==> config.mk <==
export PLATFORM = asap7
export DESIGN_NAME = round_timer
export DESIGN_NICKNAME = d
export VERILOG_FILES = /design/src/rtl/round_timer_pkg.sv /design/src/rtl/round_timer_decimal_down_unit.sv /design/src/rtl/round_timer.sv
export SDC_FILE = /design/constraint.sdc
export NUM_CORES = 1
export LEC_CHECK = 0
export BUFFER_PORTS_ARGS = -buffer_cell BUFx3_ASAP7_75t_R
export CAP_MARGIN = 20
export CORE_MARGIN = 1.5
export CORE_UTILIZATION = 40
export CORNER = BC
export CTS_CLUSTER_SIZE = 40
export DETAILED_ROUTE_END_ITERATION = 16
export PLACE_DENSITY = 0.69
export SLEW_MARGIN = 15
export SYNTH_ARGS = -nofsm -noshare
export SYNTH_HDL_FRONTEND = slang
export SYNTH_SLANG_ARGS = --single-unit
export TNS_END_PERCENT = 20
==> constraint.sdc <==
# times in ps, capacitances in fF
create_clock -name clock -period 520 [get_ports clock]
set_clock_uncertainty 5 [all_clocks]
set_input_delay 26 -clock clock [delete_from_list [all_inputs] [get_ports clock]]
set_output_delay 26 -clock clock [all_outputs]
set_load 0.5 [all_outputs]
==> src/rtl/round_timer_pkg.sv <==
// rtl/round_timer_pkg.sv - shared state encoding, BCD constants and nibble helpers for round_timer
package round_timer_pkg;

  typedef enum logic [1:0] {
    ST_IDLE    = 2'd0,
    ST_RUNNING = 2'd1,
    ST_PAUSED  = 2'd2,
    ST_EXPIRED = 2'd3
  } rt_state_e;

  localparam logic [3:0] BCD_MAX  = 4'h9;
  localparam logic [3:0] BCD_ZERO = 4'h0;

  function automatic logic [3:0] clamp_nibble(input logic [3:0] n);
    return (n > BCD_MAX) ? BCD_MAX : n;
  endfunction

  // Packed-BCD decrement over the widest supported value (6 digits); callers zero-pad.
  function automatic logic [23:0] bcd_dec24(input logic [23:0] v);
    logic [23:0] r;
    logic        brw;
    r   = v;
    brw = 1'b1;
    for (int i = 0; i < 6; i++) begin
      if (brw) begin
        if (v[4*i +: 4] == BCD_ZERO) begin
          r[4*i +: 4] = BCD_MAX;
        end else begin
          r[4*i +: 4] = v[4*i +: 4] - 4'd1;
          brw         = 1'b0;
        end
      end
    end
    return r;
  endfunction

endpackage

==> src/rtl/round_timer_decimal_down_unit.sv <==
// rtl/round_timer_decimal_down_unit.sv - one BCD down-digit with load clamp and borrow output
module decimal_down_unit
  import round_timer_pkg::*;
(
  input  logic       clock,
  input  logic       resetn,
  input  logic       enable,
  input  logic       load,
  input  logic [3:0] load_digit,
  output logic [3:0] value,
  output logic       borrow_out
);

  logic [3:0] value_q;
  logic [3:0] value_d;

  always_comb begin
    value_d = value_q;
    if (load) begin
      value_d = clamp_nibble(load_digit);
    end else if (enable) begin
      value_d = (value_q == BCD_ZERO) ? BCD_MAX : value_q - 4'd1;
    end
  end

  always_ff @(posedge clock) begin
    if (!resetn) begin
      value_q <= BCD_ZERO;
    end else begin
      value_q <= value_d;
    end
  end

  assign value      = value_q;
  assign borrow_out = enable && (value_q == BCD_ZERO);

endmodule

==> src/rtl/round_timer.sv <==
// rtl/round_timer.sv - BCD countdown round timer; optional warn output under ROUND_TIMER_WARN_EN
module round_timer
  import round_timer_pkg::*;
#(
  parameter int                        NUM_DIGITS = 3,
  parameter logic [4*NUM_DIGITS-1:0]   WARN_BCD   = 12'h010
) (
  input  logic                    clock,
  input  logic                    resetn,
  input  logic                    tick,
  input  logic                    load,
  input  logic [4*NUM_DIGITS-1:0] load_value,
  input  logic                    start,
  input  logic                    pause,
  output logic [4*NUM_DIGITS-1:0] digits,
  output logic                    running,
  output logic                    expired,
  output logic                    time_up,
  output logic                    warn
);

  localparam logic [4*NUM_DIGITS-1:0] VAL_ZERO = '0;
  localparam logic [4*NUM_DIGITS-1:0] VAL_ONE  = (4*NUM_DIGITS)'(1);

  rt_state_e               state_q, state_d;
  logic                    running_q, expired_q, time_up_q, time_up_d;
  logic [NUM_DIGITS:0]     en;
  logic [4*NUM_DIGITS-1:0] digits_q;
  logic                    count_en;

  // Counting only happens in RUNNING with a nonzero value, so the chain never underflows.
  assign count_en = !load && (state_q == ST_RUNNING) && !pause && tick;
  assign en[0]    = count_en;

  for (genvar g = 0; g < NUM_DIGITS; g++) begin : g_digit
    decimal_down_unit u_digit (
      .clock      (clock),
      .resetn     (resetn),
      .enable     (en[g]),
      .load       (load),
      .load_digit (load_value[4*g +: 4]),
      .value      (digits_q[4*g +: 4]),
      .borrow_out (en[g+1])
    );
  end

  always_comb begin
    state_d   = state_q;
    time_up_d = 1'b0;
    if (load) begin
      state_d = ST_IDLE;
    end else begin
      case (state_q)
        ST_IDLE:    if (start && digits_q != VAL_ZERO) state_d = ST_RUNNING;
        ST_RUNNING: begin
          if (pause) begin
            state_d = ST_PAUSED;
          end else if (tick && (digits_q == VAL_ONE || en[NUM_DIGITS])) begin
            state_d   = ST_EXPIRED;
            time_up_d = 1'b1;
          end
        end
        ST_PAUSED:  if (start) state_d = ST_RUNNING;
        default:    state_d = state_q;
      endcase
    end
  end

`ifdef ROUND_TIMER_WARN_EN
  logic                    warn_q, warn_d;
  logic [23:0]             dec_full;
  logic [4*NUM_DIGITS-1:0] digits_next;

  // Compare against the value the digits take at this edge so warn lines up with digits.
  assign dec_full    = bcd_dec24(24'(digits_q));
  assign digits_next = count_en ? dec_full[4*NUM_DIGITS-1:0] : digits_q;
  assign warn_d      = ((state_d == ST_RUNNING) || (state_d == ST_PAUSED)) &&
                       (digits_next <= WARN_BCD);
`else
  logic warn_q, warn_d;
  assign warn_d = 1'b0;
`endif

  always_ff @(posedge clock) begin
    if (!resetn) begin
      state_q   <= ST_IDLE;
      running_q <= 1'b0;
      expired_q <= 1'b0;
      time_up_q <= 1'b0;
      warn_q    <= 1'b0;
    end else begin
      state_q   <= state_d;
      running_q <= (state_d == ST_RUNNING);
      expired_q <= (state_d == ST_EXPIRED);
      time_up_q <= time_up_d;
      warn_q    <= warn_d;
    end
  end

  assign digits  = digits_q;
  assign running = running_q;
  assign expired = expired_q;
  assign time_up = time_up_q;
  assign warn    = warn_q;

endmodule

==> results.ini, run 1 <==
[cts]
postCtsSetupBuffers=0
cts_buffers=3
h-tree-depth=1
cts_root_buffer=BUFx2
cts_max_path_buffers=2
cts.reportedPaths.clkPinSlew_ps=24
cts_tree=done
hold_buffers=0
cts_repair_resize_count=0
cts.sinks=17
clk_latency_ps=34

[sta]
fin_crit_sh_pct=39.5
fin_tns_setup_ps=0
finalWorstPathRequiredPeriod_ps=205
timing.fmax_mhz=4870
max_slew_margin_pct=82.9
setup_viol=0
hold_viol_final=0
fin_ws_ps=315
grt_setup_unrepaired=false
slew_violations=0
tightest_slew_ps=54.8

[worst_setup_path]
crit_slowest_cell=DFFHQNx1
cp_max_fo=9
path_cells=AND4x1 -> AND2x4 -> AO21x1 -> OA211x2 -> OA21x2
crit_type=flop to flop
critPathCaptureType=flop
cp_data_arrival_time_ps=233
max_stage_delay_ps=55
required_ps=548
start_kind=flop

[floorplanning]
design.core.area_um2=39.2
fp-row-count=23
initial_core_util_pct=41.4
die_h_um=9.38
die_w_um=9.38
io_pins=34
die_area_um2=87.9

[place]
io_buffers=32
place_hpwl_um=261
place_inst=210
place_ws_ps=306
place_congestion=0.496

[global_route]
grt_util_all_layers_pct=4.60
grt_max_degree=21
grt_overflow=0
grt_pass1_wl_um=527
grt_pass1_vias=1164

[power]
power-per-cell-area_nw_per_um2=6360
power_switching_uw=34.7
seq_power_share_pct=43.9
swShare_pct=27.3
combPwrFrac_pct=26.9
power.total_uw=127
leakagePower_uw=0.0127
internal_power_uw=92.6
ir_drop_uv=1570
p_clk_share_pct=29.1

[status]
run_status=finished clean

[route]
wirelength_um=324
m3_length_um=147
drc=0
detail_route.wl_per_cell_um=1.51
wl_m4_um=30
vias=1247
antenna_left=0
dr.pass1.iters=2
wl_m2_um=125
drt-initial-drc-count=19
drt-vias-per-instance=5.83

[synth]
ys.flop_type=DFFHQNx1
ys_types=26
seq_area_frac_synth_pct=30.5
synth_area_um2=16.3
synth_fp_nets=158
synth_cells=140
synth.ff_latch_count=17
ys_async_sr_fraction_pct=0
synth_area_per_cell_um2=0.116
yosysWarningCount=1

[final_layout]
antenna_cells=0
drive_above_1_share_pct=43.5
area_growth_syn_to_layout_pct=23.2
final_cells=214
nets=187
mostFrequentLayoutCells=32 x BUFx3, 24 x INVx1, 17 x DFFHQNx1
final_common_cell=BUFx3

[run]
drv_cap=0

[hold_path]
hold_class=input pin to flop

==> through the flow <==
stage | instance area (um^2) | util (%) | hold WS (ps)
after floorplan | 16.3 | - | 26.0
after global placement | 19.6 | 49.9 | 40.3
after detailed placement | 19.6 | 49.9 | 40.8
after CTS | 20.0 | 51.1 | 1.42
after global routing | 20.0 | 51.1 | 2.20
final | 20.0 | 51.1 | 1.85
==> flip-flops by register name, indices dropped and copies added, names as in the netlist <==
register / flops
g_digit.u_digit.value: 12
state_q: 2
expired: 1
running: 1
time_up: 1
==> critical path: cells and delay by family, from the launching register on <==
family           cells  cell delay, ps
flip-flops           1              55
AO/OA/AOI/OAI        3              84
AND/OR/NAND/NOR      2              60
==> kinds of logic (layout without fill, tap and decap cells) <==
kind of cell	after synthesis	after routing	synth area share (%)
other cells	1	1	0.269
compound gates	40	40	26.3
buf+inv	33	61	11.9
flops	17	17	30.5
simple gates	45	45	27.1
xor+xnor	4	4	3.95
==> Yosys cell counts (4+ instances only) <==
| cell type | number | area share (%) |
|---|---|---|
| OR3x1 | 6 | 3.2 |
| AO21x1 | 8 | 4.3 |
| OA211x2 | 6 | 4.3 |
| AND2x2 | 8 | 4.3 |
| NAND2x1 | 6 | 3.2 |
| AOI21x1 | 5 | 3.6 |
| INVx1 | 24 | 6.5 |
| AND3x1 | 10 | 5.4 |
| NOR2x1 | 4 | 2.2 |
| DFFHQNx1 | 17 | 30 |
| BUFx2 | 4 | 1.8 |
| AND4x1 | 7 | 4.4 |
| OA21x2 | 15 | 9.4 |
==> metal layers <==
metal / share of wire [%] / global-route usage [%]
M2: 39 / 9.49
M3: 45 / 8.52
M4: 9.3 / 2.52
M5: 6.2 / 2.03
M6: 0 / 0
M7: 0 / 0
==> path summary, 6_finish.rpt <==
path	startpoint	endpoint	slack (ps)	depth (start not counted)
worst max-delay path	g_digit[0].u_digit.value[1]	g_digit[2].u_digit.value[2]	315	5
worst min-delay path	load_value[7]	g_digit[1].u_digit.value[3]	2	3
worst max register to register	g_digit[0].u_digit.value[1]	g_digit[2].u_digit.value[2]	315	5
worst min register to register	g_digit[2].u_digit.value[3]	g_digit[2].u_digit.value[3]	47	2
==> power groups by stage <==
stage | logic, uW | clock network (uW) | registers, uW
after floorplan | 26.4 | 0 | 57.4
after global placement | 34.2 | 0 | 57.8
after detailed placement | 34.4 | 0 | 57.8
after CTS | 34.5 | 37.7 | 55.9
after global routing | 36.0 | 38.9 | 56.2
final | 34.3 | 37.1 | 56.0
==> final cells by class <==
type,instances,area (um^2)
fill,220,19.2
multi-input combinational,89,9.32
sequential,17,4.96
timing repair buffer,32,2.80
tap,46,1.34
inverter,25,1.12
clock buffer,4,0.452
tie,1,0.0437
Power figures use the tool's default switching activity.
==> run 2: changes to the inputs <==
clock period = 209 ps   (was 520 ps; I/O delays follow)
==> run 2 against run 1 <==
Die area did not move. Global-route usage rose by 0.48 points. Largest cell class unchanged. Highest routed layer unchanged. Power rose to 2.6 times the previous value. Critical path type unchanged. Largest power group unchanged.
==> results.ini, run 2 (same netlist as run 1, synthesis figures left out) <==
[status]
run_status=finished clean

[sta]
slew_violations=0  ; unchanged
grt_setup_unrepaired=false
fin_crit_sh_pct=90.3  ; +51 points
tightest_slew_ps=48.0  ; -6.83 ps
setup_viol=0  ; unchanged
hold_viol_final=0  ; unchanged
fin_tns_setup_ps=0  ; unchanged
max_slew_margin_pct=85.0  ; +2.1 points
finalWorstPathRequiredPeriod_ps=189  ; -16.5 ps
timing.fmax_mhz=5300  ; +8.7%

[power]
power_switching_uw=90.7  ; +160%
internal_power_uw=239  ; +160%
leakagePower_uw=0.0143  ; +13%
swShare_pct=27.5  ; +0.26 points
combPwrFrac_pct=30.7  ; +3.8 points
p_clk_share_pct=28.4  ; -0.7 points
ir_drop_uv=5070  ; +220%
power-per-cell-area_nw_per_um2=15200  ; +140%
seq_power_share_pct=40.9  ; -3.0 points

[global_route]
grt_max_degree=20  ; -4.8%
grt_overflow=0  ; unchanged
grt_pass1_wl_um=587  ; +11%
grt_util_all_layers_pct=5.08  ; +0.48 points
grt_pass1_vias=1363  ; +17%

[cts]
h-tree-depth=1  ; unchanged
cts.reportedPaths.clkPinSlew_ps=23  ; about the same
cts_tree=done
cts_buffers=3  ; unchanged
cts_repair_resize_count=0  ; unchanged
cts.sinks=17  ; unchanged
clk_latency_ps=33  ; about the same
cts_max_path_buffers=2  ; unchanged
cts_root_buffer=BUFx2

[final_layout]
nets=206  ; +10%
final_common_cell=BUFx3
antenna_cells=0  ; unchanged
area_growth_syn_to_layout_pct=33.1
drive_above_1_share_pct=49.2  ; +5.7 points
final_cell_area_um2=21.6  ; +8.0%
largest_reg_flops=12  ; unchanged
mostFrequentLayoutCells=42 x BUFx3, 24 x INVx1, 17 x DFFHQNx1
fillers=207  ; -5.9%

[worst_setup_path]
r2r_end=g_digit[2].u_digit.value[2]
r2r_slack_ps=20  ; -294 ps
cp_data_arrival_time_ps=211  ; -23 ps
required_ps=231  ; -317 ps
max_stage_delay_ps=49  ; -6 ps
r2r-start=g_digit[0].u_digit.value[3]
endpoint=g_digit[2].u_digit.value[2]
reg2reg_depth=5  ; unchanged
start_kind=flop
path_cells=AND4x1 -> AND2x4 -> AO21x1 -> OA211x2 -> OA21x2
critPathCaptureType=flop
worstSetupStartpoint=g_digit[0].u_digit.value[3]
crit_type=flop to flop
cp_max_fo=8  ; -1
crit_slowest_cell=DFFHQNx1

[route]
dr.pass1.iters=2  ; unchanged
vias=1377  ; +10%
drc=0  ; unchanged
drt-vias-per-instance=5.91  ; +1.4%
wirelength_um=347  ; +7.1%
drt-initial-drc-count=40  ; +21
antenna_left=0  ; unchanged
detail_route.wl_per_cell_um=1.49  ; -1.6%

[floorplanning]
fp-row-count=23  ; unchanged
die_area_um2=87.9  ; unchanged
die_h_um=9.38  ; unchanged
io_pins=34  ; unchanged
design.core.area_um2=39.2  ; unchanged
initial_core_util_pct=41.4  ; unchanged
die_w_um=9.38  ; unchanged

[run]
drv_cap=0  ; unchanged

[place]
place_congestion=0.517  ; +4.2%
io_buffers=32  ; unchanged
place_hpwl_um=275  ; +5.5%
placed_cell_area_um2=20.6  ; +5.2%

[hold_path]
hold_class=input pin to flop
hp-start=pause

[run 2: cell types whose count changed in the layout (fill, tap and decap cells not counted), sizes merged]
cell,previous run,this run
BUF,36,55
[run 2: layout make-up]
type / instances / area [um^2] / area share (%)
well taps: 46 / 1.34 / 6.20
multi-input cells: 89 / 9.32 / 43.1
flip-flops and latches: 17 / 4.96 / 22.9
tie cells: 1 / 0.0437 / 0.202
clock buffers: 4 / 0.452 / 2.09
inverters: 25 / 1.12 / 5.19
repair buffers: 51 / 4.40 / 20.4
[run 2: how the worst min path moves through the flow]
stage / end / cells past startpoint
2_1_floorplan: g_digit[1].u_digit.value[3] / 2
3_3_place_gp: g_digit[1].u_digit.value[3] / 3
3_5_place_dp: g_digit[1].u_digit.value[3] / 3
4_1_cts: time_up / 4
5_1_grt: g_digit[2].u_digit.value[2] / 3
6_report: time_up / 4
[run 2: per-layer routing]
| metal | wire [um] | track usage, % |
|---|---|---|
| M4 | 38 | 2.56 |
| M5 | 21 | 2.17 |
| M6 | 0 | 0 |
| M7 | 0 | 0 |
| M2 | 119 | 10.1 |
| M3 | 167 | 9.95 |
[run 2: per-stage QoR]
step           util (%)  std cells  hold slack [ps]  total power (uW)  setup slack [ps]
6_report           55.1        233             3.13               329              20.2
5_1_grt            55.1        233             3.17               339              16.1
4_1_cts            55.1        233             2.40               330              21.2
3_5_place_dp       52.5        221             25.1               237              18.7
3_3_place_gp       52.5        221             24.4               236              21.6
2_1_floorplan         -        140             10.4               208              19.5
[run 2: power by group through the flow]
stage / sequential, uW / combinational [uW] / clock [uW]
after global routing: 135 / 105 / 98.2
after detailed placement: 139 / 97.5 / 0
after CTS: 135 / 101 / 94.6
final: 135 / 101 / 93.5
after floorplan: 143 / 65.7 / 0
after global placement: 139 / 96.8 / 0
[run 2: critical path: cells and delay by family, from the launching register on]
family	cells	cell delay [ps]
AOI/OAI and AO/OA	3	69
and+or+nand+nor	2	58
DFF	1	49
[run 2: timing repair]
action,CTS,global route
hold buffers,8,0
hold endpoints to repair,9,0
setup buffers,0,0
==> run 3: changes to the inputs <==
PLACE_DENSITY = 0.72   (was 0.69)
clock period = 170 ps   (was 209 ps; I/O delays follow)
==> run 3 against run 2 <==
Sequential power rose by 22%. Sequential share of layout area down 1.0 points. Clock power shrank 14%. Core utilization grew 2.9 points. Combinational power is 37% higher. Global-route usage increased by 0.18 points. Register-to-register slack got worse by 18 ps. Fmax rose by 12%. Cell count grew 6.0%. Clock-buffer cell count unchanged. Sequential cell count is the same. Critical endpoint is now g_digit[1].u_digit.value[2]. Largest power group unchanged.
==> results.ini, run 3 (same netlist as run 1, synthesis figures left out) <==
[worst_setup_path]
cp_data_arrival_time_ps=189  ; -21 ps
critPathCaptureType=flop
path_cells=AND4x2 -> AND4x1 -> AND3x1 -> OR3x1 -> AND2x2
crit_slowest_cell=DFFHQNx2
start_kind=flop
crit_type=flop to flop
reg2reg_depth=5  ; unchanged
max_stage_delay_ps=44  ; -5 ps
required_ps=192  ; -39 ps
r2r_slack_ps=2  ; -18 ps
cp_max_fo=7  ; -1
worstSetupStartpoint=g_digit[0].u_digit.value[0]
r2r-start=g_digit[0].u_digit.value[0]

[cts]
clk_latency_ps=33  ; about the same
cts_max_path_buffers=2  ; unchanged
cts.reportedPaths.clkPinSlew_ps=23  ; about the same
cts_root_buffer=BUFx2
cts_buffers=3  ; unchanged
cts.sinks=17  ; unchanged
cts_tree=done
h-tree-depth=1  ; unchanged

[hold_path]
hold_depth=4  ; unchanged
hp-start=resetn
hold_class=input pin to flop

[power]
leakagePower_uw=0.0156  ; +8.6%
ir_drop_uv=4850  ; -4.3%
power-per-cell-area_nw_per_um2=16900  ; +11%

[sta]
hold_slack_ps=0.615  ; -2.52 ps
hold_viol_final=0  ; unchanged
grt_setup_unrepaired=true
max_slew_margin_pct=87.6  ; +2.6 points
slew_violations=0  ; unchanged
tightest_slew_ps=39.8  ; -8.25 ps
setup_viol=0  ; unchanged
finalWorstPathRequiredPeriod_ps=168  ; -21.0 ps
fin_crit_sh_pct=98.7  ; +8.4 points
timing.fmax_mhz=5960  ; +12%

[route]
drc=0  ; unchanged
detail_route.wl_per_cell_um=1.47  ; -1.6%
highest_layer=M5
wirelength_um=362  ; +4.3%
drt-vias-per-instance=5.87  ; -0.60%
wl_m4_um=38  ; unchanged
vias=1451  ; +5.4%
antenna_left=0  ; unchanged
m3_length_um=182  ; +9.0%
wl_m2_um=124  ; +4.2%
dr.pass1.iters=3  ; +1
drt-initial-drc-count=15  ; -63%

[place]
placed_cell_area_um2=21.6  ; +5.0%
io_buffers=32  ; unchanged
place_congestion=0.505  ; -2.4%
place_hpwl_um=301  ; +9.3%

[final_layout]
multiInputGateArea_um2=9.33  ; +0.16%
drive_above_1_share_pct=54.2  ; +5.0 points
register_area_um2=4.99  ; +0.59%
fillers=229  ; +11%
final_cell_area_um2=22.8  ; +5.2%
nets=220  ; +6.8%
final_common_cell=BUFx3
antenna_cells=0  ; unchanged
area_growth_syn_to_layout_pct=40.0
mostFrequentLayoutCells=57 x BUFx3, 24 x INVx1, 15 x OA21x2, 15 x DFFHQNx1, 11 x BUFx2
finish.utilization_pct=58.0  ; +2.9 points
largest_reg_flops=12  ; unchanged

[global_route]
grt_util_all_layers_pct=5.25  ; +0.18 points
grt_max_degree=20  ; unchanged
grt_pass1_wl_um=609  ; +3.7%
grt_pass1_vias=1440  ; +5.6%
grt_overflow=0  ; unchanged

[floorplanning]
die_w_um=9.38  ; unchanged
io_pins=34  ; unchanged
die_area_um2=87.9  ; unchanged
initial_core_util_pct=41.4  ; unchanged
die_h_um=9.38  ; unchanged
fp-row-count=23  ; unchanged
design.core.area_um2=39.2  ; unchanged

[run]
drv_cap=0  ; unchanged

[status]
run_status=finished clean

==> run 3: cell types whose count changed in the layout (fill, tap and decap cells not counted), sizes merged <==
cell  previous run  this run
BUF             55        69
==> run 3: worst paths after layout <==
path,endpoint
setup / recovery,g_digit[1].u_digit.value[2]
hold / removal,g_digit[1].u_digit.value[3]
setup reg to reg,g_digit[1].u_digit.value[2]
hold reg to reg,g_digit[2].u_digit.value[3]
==> run 3: cell type report <==
type	count	share of cell area, %
inverter	25	4.93
multi-input combinational	89	41.0
clock buffer	4	1.28
tie	1	0.192
timing repair buffer	65	24.8
tap	46	5.89
sequential	17	21.9
==> run 3: layer usage <==
| layer | track usage (%) | up-vias |
|---|---|---|
| M2 | 9.61 | 757 |
| M7 | 0 | - |
| M3 | 11.6 | 79 |
| M4 | 2.38 | 20 |
| M1 | - | 595 |
| M5 | 1.74 | 0 |
| M6 | 0 | 0 |
==> run 3: where the power goes <==
group | switching (uW) | total (uW) | internal, uW
Clock | 49.3 | 80.8 | 31.5
Combinational | 57.6 | 138 | 80.6
Sequential | 4.66 | 165 | 160
==> run 3: critical path, delay by kind of cell (launching register included) <==
kind,cells,cell delay (ps)
and+or+nand+nor,5,112
DFF,1,44
==> run 3: repair_timing <==
action	4_1_cts	5_1_grt
pin swaps	1	3
setup buffers	0	3
resized for setup	1	1
endpoints found under the setup margin	5	5
endpoints found under the hold margin	9	0
hold buffers	7	0
==> run 3: per-stage QoR <==
stage	total power, uW	worst slack [ps]	TNS [ps]	instances
6_report	384	2.17	0	247
5_1_grt	395	-0.943	-1.71	247
4_1_cts	382	0.101	0	244
3_5_place_dp	303	-6.67	-25.6	233
3_3_place_gp	301	-4.57	-17.3	233
2_1_floorplan	257	-15.9	-102	140
